File: src/rtl/cmd_frame_decoder_pkg.sv
// Shared command codes, FSM encoding and frame classification for the command frame decoder.
package cmd_frame_decoder_pkg;

  localparam int RSVD_W = 5;
  localparam int CMD_W  = 3;

  localparam logic [CMD_W-1:0] CMD_WREQ = 3'd2;
  localparam logic [CMD_W-1:0] CMD_RREQ = 3'd3;
  localparam logic [CMD_W-1:0] CMD_RRES = 3'd4;

  typedef enum logic [1:0] {
    ST_IDLE = 2'd0,
    ST_REQ  = 2'd1,
    ST_RES  = 2'd2
  } state_t;

  typedef enum logic [1:0] {
    CLS_WREQ = 2'd0,
    CLS_RREQ = 2'd1,
    CLS_RRES = 2'd2,
    CLS_BAD  = 2'd3
  } cls_t;

  function automatic cls_t classify(input logic [CMD_W-1:0] cmd);
    case (cmd)
      CMD_WREQ: classify = CLS_WREQ;
      CMD_RREQ: classify = CLS_RREQ;
      CMD_RRES: classify = CLS_RRES;
      default:  classify = CLS_BAD;
    endcase
  endfunction

endpackage

File: src/rtl/cmd_frame_decoder_frame_fifo.sv
// Synchronous FIFO with a first-word-fall-through head; pointers wrap naturally,
// the occupancy count is one bit wider so full and empty are distinguishable.
module frame_fifo #(
  parameter int WIDTH = 56,
  parameter int DEPTH = 4
) (
  input  logic             i_clk,
  input  logic             i_rst_n,
  input  logic             i_push,
  input  logic             i_pop,
  input  logic [WIDTH-1:0] i_din,
  output logic [WIDTH-1:0] o_dout,
  output logic             o_full,
  output logic             o_empty
);

  localparam int PTR_W = $clog2(DEPTH);
  localparam logic [PTR_W:0] FULL_CNT = (PTR_W+1)'(DEPTH);

  logic [WIDTH-1:0] r_mem [DEPTH];
  logic [PTR_W-1:0] r_wr_ptr;
  logic [PTR_W-1:0] r_rd_ptr;
  logic [PTR_W:0]   r_count;
  logic             w_push;
  logic             w_pop;

  assign o_full  = (r_count == FULL_CNT);
  assign o_empty = (r_count == '0);
  assign w_push  = i_push & ~o_full;
  assign w_pop   = i_pop & ~o_empty;
  assign o_dout  = r_mem[r_rd_ptr];

  always_ff @(posedge i_clk or negedge i_rst_n) begin
    if (!i_rst_n) begin
      r_wr_ptr <= '0;
      r_rd_ptr <= '0;
      r_count  <= '0;
    end else begin
      if (w_push) r_wr_ptr <= r_wr_ptr + 1'b1;
      if (w_pop)  r_rd_ptr <= r_rd_ptr + 1'b1;
      case ({w_push, w_pop})
        2'b10:   r_count <= r_count + 1'b1;
        2'b01:   r_count <= r_count - 1'b1;
        default: r_count <= r_count;
      endcase
    end
  end

  // Storage carries no reset; stale entries are unreachable once the pointers clear.
  always_ff @(posedge i_clk) begin
    if (w_push) r_mem[r_wr_ptr] <= i_din;
  end

endmodule

File: src/rtl/cmd_frame_decoder.sv
// Buffers assembled frames and routes each by command: requests to the APB master,
// read responses to the response sink, unknown commands to a pulse and saturating counter.
module cmd_frame_decoder
  import cmd_frame_decoder_pkg::*;
#(
  parameter int ADDR_W     = 16,
  parameter int DATA_W     = 32,
  parameter int FIFO_DEPTH = 4,
  parameter int ERR_CNT_W  = 8,
  localparam int FRAME_W   = RSVD_W + CMD_W + ADDR_W + DATA_W
) (
  input  logic                 i_clk,
  input  logic                 i_rst_n,
  input  logic [FRAME_W-1:0]   i_frame_in,
  input  logic                 i_frame_valid,
  output logic                 o_frame_ready,
  output logic                 o_req_valid,
  input  logic                 i_req_ready,
  output logic                 o_req_wr,
  output logic [ADDR_W-1:0]    o_req_addr,
  output logic [DATA_W-1:0]    o_req_data,
  output logic                 o_res_valid,
  input  logic                 i_res_ready,
  output logic [DATA_W-1:0]    o_res_data,
  output logic                 o_err_pulse,
  output logic [ERR_CNT_W-1:0] o_err_count
);

  logic [FRAME_W-1:0]   w_head;
  logic                 w_full;
  logic                 w_empty;
  logic                 w_push;
  logic                 w_pop;
  logic                 w_free;
  cls_t                 w_cls;
  logic [ADDR_W-1:0]    w_head_addr;
  logic [DATA_W-1:0]    w_head_data;
  logic                 w_unused_rsvd;
  state_t               r_state;
  state_t               w_next_state;

  logic                 r_req_wr;
  logic [ADDR_W-1:0]    r_req_addr;
  logic [DATA_W-1:0]    r_req_data;
  logic [DATA_W-1:0]    r_res_data;
  logic                 r_err_pulse;
  logic [ERR_CNT_W-1:0] r_err_count;

  assign o_frame_ready = ~w_full;
  assign w_push        = i_frame_valid & ~w_full;

  frame_fifo #(
    .WIDTH (FRAME_W),
    .DEPTH (FIFO_DEPTH)
  ) u_fifo (
    .i_clk   (i_clk),
    .i_rst_n (i_rst_n),
    .i_push  (w_push),
    .i_pop   (w_pop),
    .i_din   (i_frame_in),
    .o_dout  (w_head),
    .o_full  (w_full),
    .o_empty (w_empty)
  );

  assign w_cls         = classify(w_head[ADDR_W+DATA_W +: CMD_W]);
  assign w_head_addr   = w_head[DATA_W +: ADDR_W];
  assign w_head_data   = w_head[DATA_W-1:0];
  assign w_unused_rsvd = ^w_head[FRAME_W-1 -: RSVD_W];

  always_ff @(posedge i_clk or negedge i_rst_n) begin
    if (!i_rst_n) r_state <= ST_IDLE;
    else          r_state <= w_next_state;
  end

  // The holding slot frees on a handshake, so the next head is taken in that same cycle.
  always_comb begin
    w_next_state = r_state;
    w_free       = 1'b0;
    w_pop        = 1'b0;
    case (r_state)
      ST_IDLE: w_free = 1'b1;
      ST_REQ:  w_free = i_req_ready;
      ST_RES:  w_free = i_res_ready;
      default: w_free = 1'b1;
    endcase
    w_pop = w_free & ~w_empty;
    if (w_pop) begin
      case (w_cls)
        CLS_WREQ, CLS_RREQ: w_next_state = ST_REQ;
        CLS_RRES:           w_next_state = ST_RES;
        default:            w_next_state = ST_IDLE;
      endcase
    end else if (w_free) begin
      w_next_state = ST_IDLE;
    end
  end

  always_ff @(posedge i_clk or negedge i_rst_n) begin
    if (!i_rst_n) begin
      r_req_wr    <= 1'b0;
      r_req_addr  <= '0;
      r_req_data  <= '0;
      r_res_data  <= '0;
      r_err_pulse <= 1'b0;
      r_err_count <= '0;
    end else begin
      r_err_pulse <= w_pop & (w_cls == CLS_BAD);
      if (w_pop) begin
        case (w_cls)
          CLS_WREQ: begin
            r_req_wr   <= 1'b1;
            r_req_addr <= w_head_addr;
            r_req_data <= w_head_data;
          end
          CLS_RREQ: begin
            r_req_wr   <= 1'b0;
            r_req_addr <= w_head_addr;
            r_req_data <= '0;
          end
          CLS_RRES: r_res_data <= w_head_data;
          default: begin
            if (r_err_count != {ERR_CNT_W{1'b1}}) r_err_count <= r_err_count + 1'b1;
          end
        endcase
      end
    end
  end

  assign o_req_valid = (r_state == ST_REQ);
  assign o_res_valid = (r_state == ST_RES);
  assign o_req_wr    = r_req_wr;
  assign o_req_addr  = r_req_addr;
  assign o_req_data  = r_req_data;
  assign o_res_data  = r_res_data;
  assign o_err_pulse = r_err_pulse;
  assign o_err_count = r_err_count;

endmodule

File: config.mk
export PLATFORM = asap7
export DESIGN_NAME = cmd_frame_decoder
export DESIGN_NICKNAME = d
export VERILOG_FILES = /design/src/rtl/cmd_frame_decoder_pkg.sv /design/src/rtl/cmd_frame_decoder_frame_fifo.sv /design/src/rtl/cmd_frame_decoder.sv
export SDC_FILE = /design/constraint.sdc
export NUM_CORES = 1
export LEC_CHECK = 0
export ABC_CLOCK_PERIOD_IN_PS = 670
export BUFFER_PORTS_ARGS = -buffer_cell BUFx2_ASAP7_75t_R
export CAP_MARGIN = 20
export CORE_ASPECT_RATIO = 2
export CORE_UTILIZATION = 25
export CORNER = TC
export DETAILED_ROUTE_END_ITERATION = 8
export PLACE_DENSITY_LB_ADDON = 0.3
export SLEW_MARGIN = 20
export SYNTH_ARGS = -nofsm -noshare
export SYNTH_HDL_FRONTEND = slang
export SYNTH_SLANG_ARGS = --single-unit
File: constraint.sdc
# times in ps, capacitances in fF
create_clock -name i_clk -period 670 [get_ports i_clk]
set_clock_uncertainty 20 [all_clocks]
set_input_delay 33.5 -clock i_clk [delete_from_list [all_inputs] [get_ports i_clk]]
set_output_delay 33.5 -clock i_clk [all_outputs]
set_load 1 [all_outputs]
==> run metrics, run 1 <==
CP max-delay cell=OA211x2; most frequent CP cell=BUFx3; crit end category=flip-flop; clock root cell=BUFx8; Unique masters post-synth=33; worst slew pin tran=255.2 ps; dpl cells=1861; CTS tree=built; Hold Path Origin=i_frame_in[38]; Routed WL per cell=1.978 um; flop2flop setup slack=167 ps; final non-filler cell total=2153; drc violations=0; Top Ports=154; largest net degree at the start of global routing=103; Initial Util=25.21%; # rows=145; M4 Track Usage GR=1.162%; global route hottest layer=M3; 1st-pass router iterations=4; critical path launch point=u_fifo.r_rd_ptr[0]; gpl congestion=0.5175; commonest non-fill, non-tap cell in the layout=BUFx2; Slew Viols, Final=0; Lkg Pwr=177.3 nW; count of input and output buffers=148; VDD IR max=4.136 mV; Cell Chain, Critical Path=BUFx3, OA211x2, AO211x2, OR2x2, OR3x1, BUFx3, OAI22x1; hpwl dp=2605 um; Die Span Y=41.34 um; CP Data Arrival Time=541 ps; min cycle time layout=502.7 ps; RR Endpoint=o_req_data[25]; diode count=0; Clock power frac=12.3%; max incr delay on CP=78 ps; Internal Power=2.005 mW; WHS Path Cells=5; DIE WIDTH=21.67 um; die area=895.7 sq um; Yosys warning total=1; unrepaired setup endpoints after global routing=false; final hold slack=5.007 ps; M3 WL=2229 um; Setup crit end=o_req_data[25]; ratio of cells with drive above 1 in the final layout=37.25%; Synth Register Bits=303; ANT nets after route=0; via count=13067; first-pass GRT wire length=6619 um; sequential power share=38.3%; area of the core=767.4 sq um; f_max=1.989 GHz; CTS Buf Count=17; M2 Track Usage GR=12.15%; vias in the first global route=12681; PD cells=12970 mW/mm^2; setup TNS=0 ps; layout net count=1914; M3 GRT Util=12.83%; Tot GR Track Use=5.691%; final instance area=237.2 sq um; Max Cap Violations=0; Clock Latency Late Sink=87 ps; area grow syn2layout=22.65%; Syn Std Cell Area=193.4 sq um; Req. time, crit path=709 ps; drt via density=6.069; M4 WL=244 um; CTS Sinks=303; Period Utilization, post-route=75.03%; area post-placement=210.9 sq um; CTS H-Tree Depth=1; highest-count cells in the layout ignoring fill and taps=BUFx2, AO21x1, NOR2x1; Worst setup SP type=flip-flop; reg2reg start=u_fifo.r_rd_ptr[0]; Final Hold Viols=0; sw frac=34.85%; status=completed; Post-Synthesis Mean Instance Area=0.1377 sq um; critical-path maximum fanout=53; Final Routed Wirelength=4259 um; Worst R2R Path Depth=7; Seq/Total Area, Yosys=50.15%; Post-Synthesis Cells=1405; Setup Buffers After CTS=0; Net Sw Power=1.073 mW; kind of critical path=reg2reg; M2 WL=1691 um; worst hold path type=in2reg; DRT iter0 DRCs=232; # setup viols final=0; total congestion overflow=0; CTS Buffer Depth=3; Max-slew headroom=20.25%; Comb power frac=49.4%; CTS clk-pin slew, worst paths=17 ps
==> cell type report <==
type | count | area [sq um]
tie cells | 99 | 4.330
well taps | 290 | 8.456
flip-flops and latches | 303 | 97.02
clock buffers | 26 | 6.109
inverters | 134 | 5.905
fillers | 3479 | 530.2
clock inverters | 3 | 0.3208
repair buffers | 428 | 32.72
multi-input cells | 870 | 82.39
==> through the flow <==
step	util (%)	worst slack (ps)	power, mW
3_5_place_dp	27.48	170.4	2.648
2_1_floorplan	-	315.1	2.454
3_3_place_gp	27.48	173.3	2.634
4_1_cts	30.78	162.1	3.100
5_1_grt	30.91	141.7	3.212
6_report	30.91	167.3	3.078
==> worst max-delay path, delay by kind of cell, from the launching register on <==
family / cells / cell delay [ps]
buffers and inverters: 2 / 115
DFF: 1 / 68
AOI/OAI and AO/OA: 3 / 139
and+or+nand+nor: 2 / 91
==> worst min-delay path by stage <==
stage / to / slack (ps)
global placement: o_req_addr[11] / 28
global route: u_fifo.r_mem[1][16] / 0.8
finish: u_fifo.r_mem[3][38] / 5
CTS: u_fifo.r_mem[1][2] / 0.9
floorplan: o_err_count[0] / -8
detailed placement: o_req_addr[15] / 29
==> power by group through the flow <==
stage               Combinational [mW]  Sequential, mW  Clock [mW]
floorplan                         1.28            1.18           0
global placement                  1.44            1.19           0
detailed placement                1.45            1.20           0
CTS                               1.53            1.18       0.388
global route                      1.62            1.20       0.401
finish                            1.52            1.18       0.378
==> layer usage <==
layer	part of all wire, %	up-vias
M2	40	7176
M4	5.7	77
M7	0	-
M5	2.2	0
M1	-	5332
M6	0	0
M3	52	482
==> synth_stat cells <==
library cell  count  share of area [%]
NOR2x1          209                9.5
AND4x1            3               0.16
OR4x1             3               0.16
NOR3x2            1               0.15
DFFHQNx1        204                 31
AOI21x1           2               0.12
AOI211x1          2               0.18
OR3x1            20               0.90
OR2x2            34                1.5
NAND3x1           1              0.083
XNOR2x2           5               0.41
AND3x2            1              0.053
XNOR2x1           5               0.45
AND3x1            9               0.41
OA21x2           81                4.3
BUFx3             8               0.36
OR5x1             1              0.060
INVx3             1              0.038
BUFx4f            1              0.060
OA211x2          37                2.2
BUFx12f           3               0.41
OAI21x1           5               0.30
DFFASRHQNx1      99                 19
BUFx2            81                3.1
TIEHIx1           1              0.023
AO211x2           3               0.36
OAI22x1          33                2.5
AND2x2           72                3.3
INVx1           133                3.0
BUFx6f            4               0.30
XOR2x2            1              0.083
AO21x1          269                 12
NAND2x1          73                3.3
==> kinds of logic (layout without fill, tap and decap cells) <==
| group | count (synthesis) | in the layout | synth area share [%] |
|---|---|---|---|
| AOI/OAI and AO/OA | 432 | 432 | 22.12 |
| and+or+nand+nor | 427 | 427 | 19.52 |
| DFF | 303 | 303 | 50.15 |
| buffers and inverters | 231 | 591 | 7.228 |
| xor gates and xnor gates | 11 | 11 | 0.9497 |
| other | 1 | 99 | 0.02261 |
==> registers in the layout, summed over array words and instances, names as in the netlist <==
name             count
o_err_pulse          1
u_fifo.r_count       3
o_req_data          32
o_res_data          32
u_fifo.r_rd_ptr      2
o_req_addr          16
r_state              2
o_err_count          8
u_fifo.r_wr_ptr      2
u_fifo.r_mem       204
o_req_wr             1
==> what timing repair did <==
item / CTS / global route
hold buffers: 259 / 2
setup endpoints to repair: 0 / 0
endpoints found under the hold margin: 249 / 3
gates resized for setup: 0 / 0
Power figures use the tool's default switching activity.
==> inputs of run 2 (changes only) <==
ABC_CLOCK_PERIOD_IN_PS = 480   (was 670)
clock period = 480 ps   (was 670 ps; I/O delays follow)
==> run metrics, run 2 (synthesized netlist as in run 1, its figures left out) <==
commonest non-fill, non-tap cell in the layout=BUFx2 (unchanged); crit end category=flip-flop (unchanged); f_max=2.338 GHz (was 1.989 GHz); final instance area=239.1 sq um (was 237.2 sq um); Top Ports=154 (unchanged); CTS Sinks=303 (unchanged); Worst setup SP type=flip-flop (unchanged); Worst R2R Path Depth=7 (unchanged); area post-placement=212.7 sq um (was 210.9 sq um); Slew Viols, Final=0 (unchanged); max incr delay on CP=112 ps (was 78 ps); gpl congestion=0.5202 (was 0.5175); die area=895.7 sq um (unchanged); worst slew pin tran=195.0 ps (was 255.2 ps); first-pass GRT wire length=6633 um (was 6619 um); Die Span Y=41.34 um (unchanged); CTS H-Tree Depth=1 (unchanged); Clock Latency Late Sink=86 ps (was 87 ps); DIE WIDTH=21.67 um (unchanged); WHS Path Cells=6 (was 5); min cycle time layout=427.7 ps (was 502.7 ps); Lkg Pwr=179.4 nW (was 177.3 nW); Req. time, crit path=526 ps (was 709 ps); total congestion overflow=0 (unchanged); Cell Chain, Critical Path=INVx2, BUFx3, AO21x1, OR2x2, OA21x2, NAND2x1, OA21x2 (was BUFx3, OA211x2, AO211x2, OR2x2, OR3x1, BUFx3, OAI22x1); # setup viols final=0 (unchanged); count of input and output buffers=148 (unchanged); 1st-pass router iterations=4 (unchanged); Initial Util=25.21% (unchanged); Max-slew headroom=39.07% (was 20.25%); # fillers=3557 (was 3479); DRT iter0 DRCs=223 (was 232); reg2reg start=u_fifo.r_rd_ptr[1] (was u_fifo.r_rd_ptr[0]); Hold Path Origin=i_res_ready (was i_frame_in[38]); worst hold path endpoint=r_state[1] (was u_fifo.r_mem[3][38]); Buf/Inv on CP=2 (unchanged); Final Routed Wirelength=4265 um (was 4259 um); Max Cap Violations=0 (unchanged); Final Hold Viols=0 (unchanged); RR Endpoint=o_res_data[26] (was o_req_data[25]); Period Utilization, post-route=89.11% (was 75.03%); Setup Buffers After CTS=0 (unchanged); kind of critical path=reg2reg (unchanged); clock root cell=BUFx8 (unchanged); area grow syn2layout=23.60% (was 22.65%); hpwl dp=2817 um (was 2605 um); vias in the first global route=12791 (was 12681); Tot GR Track Use=5.711% (was 5.691%); flop2flop setup slack=52 ps (was 167 ps); largest net degree at the start of global routing=67 (was 103); worst hold path type=in2reg (unchanged); VDD IR max=4.307 mV (was 4.136 mV); layout net count=1941 (was 1914); setup TNS=0 ps (unchanged); CTS Buffer Depth=3 (unchanged); area of the core=767.4 sq um (unchanged); Most flops, register=u_fifo.r_mem (unchanged); diode count=0 (unchanged); critical-path maximum fanout=62 (was 53); pre-CTS WS=52.21 ps (was 170.4 ps); CTS Buf Count=17 (unchanged); unrepaired setup endpoints after global routing=false (unchanged); ratio of cells with drive above 1 in the final layout=38.15% (was 37.25%); drt via density=6.005 (was 6.069); drc violations=0 (unchanged); PD cells=18040 mW/mm^2 (was 12970 mW/mm^2); CTS tree=built (unchanged); CP max-delay cell=DFFASRHQNx1 (was OA211x2); Final WS setup=52.28 ps (was 167.3 ps); final hold slack=5.992 ps (was 5.007 ps); status=completed (unchanged); CTS clk-pin slew, worst paths=17 ps (about the same); ANT nets after route=0 (unchanged); Layout Utilization=31.15% (was 30.91%); highest-count cells in the layout ignoring fill and taps=BUFx2, AO21x1, NOR2x1 (unchanged); Worst path top cell family by delay=buffers and inverters (was compound AO/OA/AOI/OAI gates); max reg flops=204 (unchanged); most frequent CP cell=OA21x2 (was BUFx3); via count=13090 (was 13067); # rows=145 (unchanged); CP Data Arrival Time=474 ps (was 541 ps); Routed WL per cell=1.956 um (was 1.978 um)
==> run 2: cell count changes in the layout (fill, tap and decap cells not counted) <==
cell / change
BUFx10: +5
BUFx2: +11
BUFx8: -3
BUFx6f: -1
INVx3: +1
INVx8: +1
INVx4: +1
BUFx3: +13
INVx6: +1
BUFx24: -2
==> run 2: per-layer routing <==
layer	wire length, um	vias to the layer above	track usage [%]	part of all wire (%)
M4	243	86	1.179	5.7
M6	0	0	0	0
M1	-	5386	-	-
M7	0	-	0	0
M5	98	0	1.238	2.3
M3	2259	444	13.00	53
M2	1663	7174	12.02	39
==> run 2: final cells by class <==
type                    count  area (sq um)  share of cell area [%]
flip-flops and latches    303         97.02                   40.58
multi-input cells         870         82.39                   34.46
repair buffers            455         34.60                   14.47
well taps                 290         8.456                   3.537
inverters                 134         5.905                   2.470
clock buffers              22         5.642                   2.360
tie cells                  99         4.330                   1.811
clock inverters             7        0.7436                  0.3110
==> run 2: worst max-delay path by stage <==
stage                       start              to  slack (ps)  depth (start not counted)
3_3_place_gp   u_fifo.r_rd_ptr[1]   o_req_data[3]          55                          7
4_1_cts        u_fifo.r_rd_ptr[1]  o_req_data[28]          47                          7
2_1_floorplan  u_fifo.r_rd_ptr[1]  o_req_data[22]         125                         10
6_report       u_fifo.r_rd_ptr[1]  o_res_data[26]          52                          7
3_5_place_dp   u_fifo.r_rd_ptr[1]   o_req_data[4]          52                          7
5_1_grt        u_fifo.r_rd_ptr[1]  o_req_data[26]          32                          7
==> run 2: where the power goes <==
group          total, mW  internal (mW)  switching, mW  leakage [nW]
logic               2.14           1.14          0.997           105
registers           1.65           1.40          0.249          64.3
clock network      0.526          0.255          0.271          9.64
total               4.31           2.80           1.52           179
==> run 2: metrics by stage <==
stage,total power [mW],std cells
2_1_floorplan,3.425,1503
3_3_place_gp,3.699,1877
3_5_place_dp,3.721,1877
4_1_cts,4.352,2178
5_1_grt,4.496,2180
6_report,4.313,2180
==> run 2: what timing repair did <==
action | CTS | global route
endpoints found under the hold margin | 310 | 2
hold buffers | 272 | 2
resized for setup | 0 | 0
==> run 2: tightest hold or removal path: cells and delay by family <==
kind	cells	cell delay, ps
and+or+nand+nor	2	34
buffers and inverters	4	69
==> inputs of run 3 (changes only) <==
PLACE_DENSITY = 0.54   (was default)
PLACE_DENSITY_LB_ADDON = default   (was 0.3)
==> run metrics, run 3 (synthesized netlist as in run 1, its figures left out) <==
die area=895.7 sq um (unchanged); Lkg Pwr=179.0 nW (was 179.4 nW); reg2reg start=u_fifo.r_rd_ptr[0] (was u_fifo.r_rd_ptr[1]); min cycle time layout=435.7 ps (was 427.7 ps); kind of critical path=reg2reg (unchanged); clock root cell=BUFx8 (unchanged); Req. time, crit path=520 ps (was 526 ps); Period Utilization, post-route=90.77% (was 89.11%); M3 WL=2219 um (was 2259 um); Final Hold Viols=0 (unchanged); gpl congestion=0.5187 (was 0.5202); Cell Chain, Critical Path=INVx3, OA211x2, AO211x2, OR2x2, OR3x1, BUFx3, OAI22x1 (was INVx2, BUFx3, AO21x1, OR2x2, OA21x2, NAND2x1, OA21x2); M4 WL=223 um (was 243 um); Final WS setup=44.28 ps (was 52.28 ps); highest-count cells in the layout ignoring fill and taps=BUFx2, AO21x1, NOR2x1 (unchanged); CTS tree=built (unchanged); Top Ports=154 (unchanged); critical path launch point=u_fifo.r_rd_ptr[0] (was u_fifo.r_rd_ptr[1]); ratio of cells with drive above 1 in the final layout=37.89% (was 38.15%); area grow syn2layout=23.47% (was 23.60%); status=completed (unchanged); CP max-delay cell=DFFASRHQNx1 (unchanged); PD cells=18020 mW/mm^2 (was 18040 mW/mm^2); multi-input logic area=82.39 sq um (unchanged); CP Data Arrival Time=476 ps (was 474 ps); commonest non-fill, non-tap cell in the layout=BUFx2 (unchanged); CTS Buf Count=17 (unchanged); # fillers=3539 (was 3557); # setup viols final=0 (unchanged); worst hold path endpoint=r_state[1] (unchanged); Hold Path Origin=i_res_ready (unchanged); CTS Buffer Depth=3 (unchanged); crit end category=flip-flop (unchanged); max incr delay on CP=88 ps (was 112 ps); Final Routed Wirelength=4197 um (was 4265 um); hold_buf cts=271 (was 272); post-cts resize count=0 (unchanged); Routed WL per cell=1.932 um (was 1.956 um); Worst path top cell family by delay=compound AO/OA/AOI/OAI gates (was buffers and inverters); diode count=0 (unchanged); flop2flop setup slack=44 ps (was 52 ps); final hold slack=7.350 ps (was 5.992 ps); Most flops, register=u_fifo.r_mem (unchanged); Max Cap Violations=0 (unchanged); hpwl dp=2775 um (was 2817 um); FF+latch area=97.02 sq um (unchanged); setup TNS=0 ps (unchanged); Die Span Y=41.34 um (unchanged); Final Total Pwr=4.304 mW (was 4.313 mW); Buf/Inv on CP=2 (unchanged); worst slew pin tran=195.0 ps (about the same); drt via density=6.023 (was 6.005); RR Endpoint=o_req_data[27] (was o_res_data[26]); VDD IR max=7.212 mV (was 4.307 mV); WHS Path Cells=6 (unchanged); Worst setup SP type=flip-flop (unchanged); DIE WIDTH=21.67 um (unchanged); # rows=145 (unchanged); vias in the first global route=12700 (was 12791); 1st-pass router iterations=3 (was 4); worst hold path type=in2reg (unchanged); first-pass GRT wire length=6582 um (was 6633 um); max reg flops=204 (unchanged); Tot GR Track Use=5.617% (was 5.711%); pre-CTS WS=49.60 ps (was 52.21 ps); ANT nets after route=0 (unchanged); unrepaired setup endpoints after global routing=false (unchanged); layout net count=1933 (was 1941); Top Layer Used=M5 (unchanged); count of input and output buffers=148 (unchanged); M2 WL=1661 um (was 1663 um); total congestion overflow=0 (unchanged); CTS H-Tree Depth=1 (unchanged); DRT iter0 DRCs=232 (was 223); CTS Sinks=303 (unchanged); area of the core=767.4 sq um (unchanged); CTS clk-pin slew, worst paths=17 ps (about the same); largest net degree at the start of global routing=73 (was 67); final non-filler cell total=2172 (was 2180); f_max=2.295 GHz (was 2.338 GHz); Worst R2R Path Depth=7 (unchanged); Clock Latency Late Sink=87 ps (was 86 ps); Max-slew headroom=39.08% (was 39.07%); Slew Viols, Final=0 (unchanged); drc violations=0 (unchanged); dpl cells=1872 (was 1877); Initial Util=25.21% (unchanged); Setup Buffers After CTS=0 (unchanged); critical-path maximum fanout=23 (was 62); via count=13083 (was 13090)
==> run 3: metrics by stage <==
stage | cell area (sq um) | util [%]
final | 238.8 | 31.12
after global routing | 238.8 | 31.12
after CTS | 238.8 | 31.12
after detailed placement | 212.7 | 27.72
after global placement | 212.7 | 27.72
after floorplan | 197.7 | -
==> run 3: how the worst max path moves through the flow <==
stage	to	slack (ps)	cells past startpoint
after detailed placement	o_req_data[28]	50	7
final	o_req_data[27]	44	7
after CTS	o_req_data[30]	45	7
after global routing	o_res_data[26]	26	7
after global placement	o_req_data[29]	52	7
after floorplan	o_req_data[22]	125	10
==> run 3: area by class of cell <==
class,count,share of cell area (%)
repair buffers,447,14.38
well taps,290,3.541
tie cells,99,1.813
flip-flops and latches,303,40.62
inverters,134,2.472
clock inverters,7,0.3785
clock buffers,22,2.295
multi-input cells,870,34.50
==> run 3: power by group <==
part           leakage, nW  total (mW)  switching, mW  internal [mW]
Sequential            64.3        1.65          0.253           1.40
Clock                 9.23       0.510          0.264          0.246
Combinational          105        2.14          0.995           1.15
==> run 3: routing by layer <==
metal	global-route usage (%)	vias up
M7	0	-
M6	0	0
M5	1.180	0
M4	0.9515	81
M3	12.67	413
M2	12.18	7220
M1	-	5369
==> run 3: tightest hold or removal path: stages <==
cell     delay, ps
BUFx2           13
BUFx2           16
BUFx2           16
OR3x1           26
BUFx2           25
NAND2x1          8
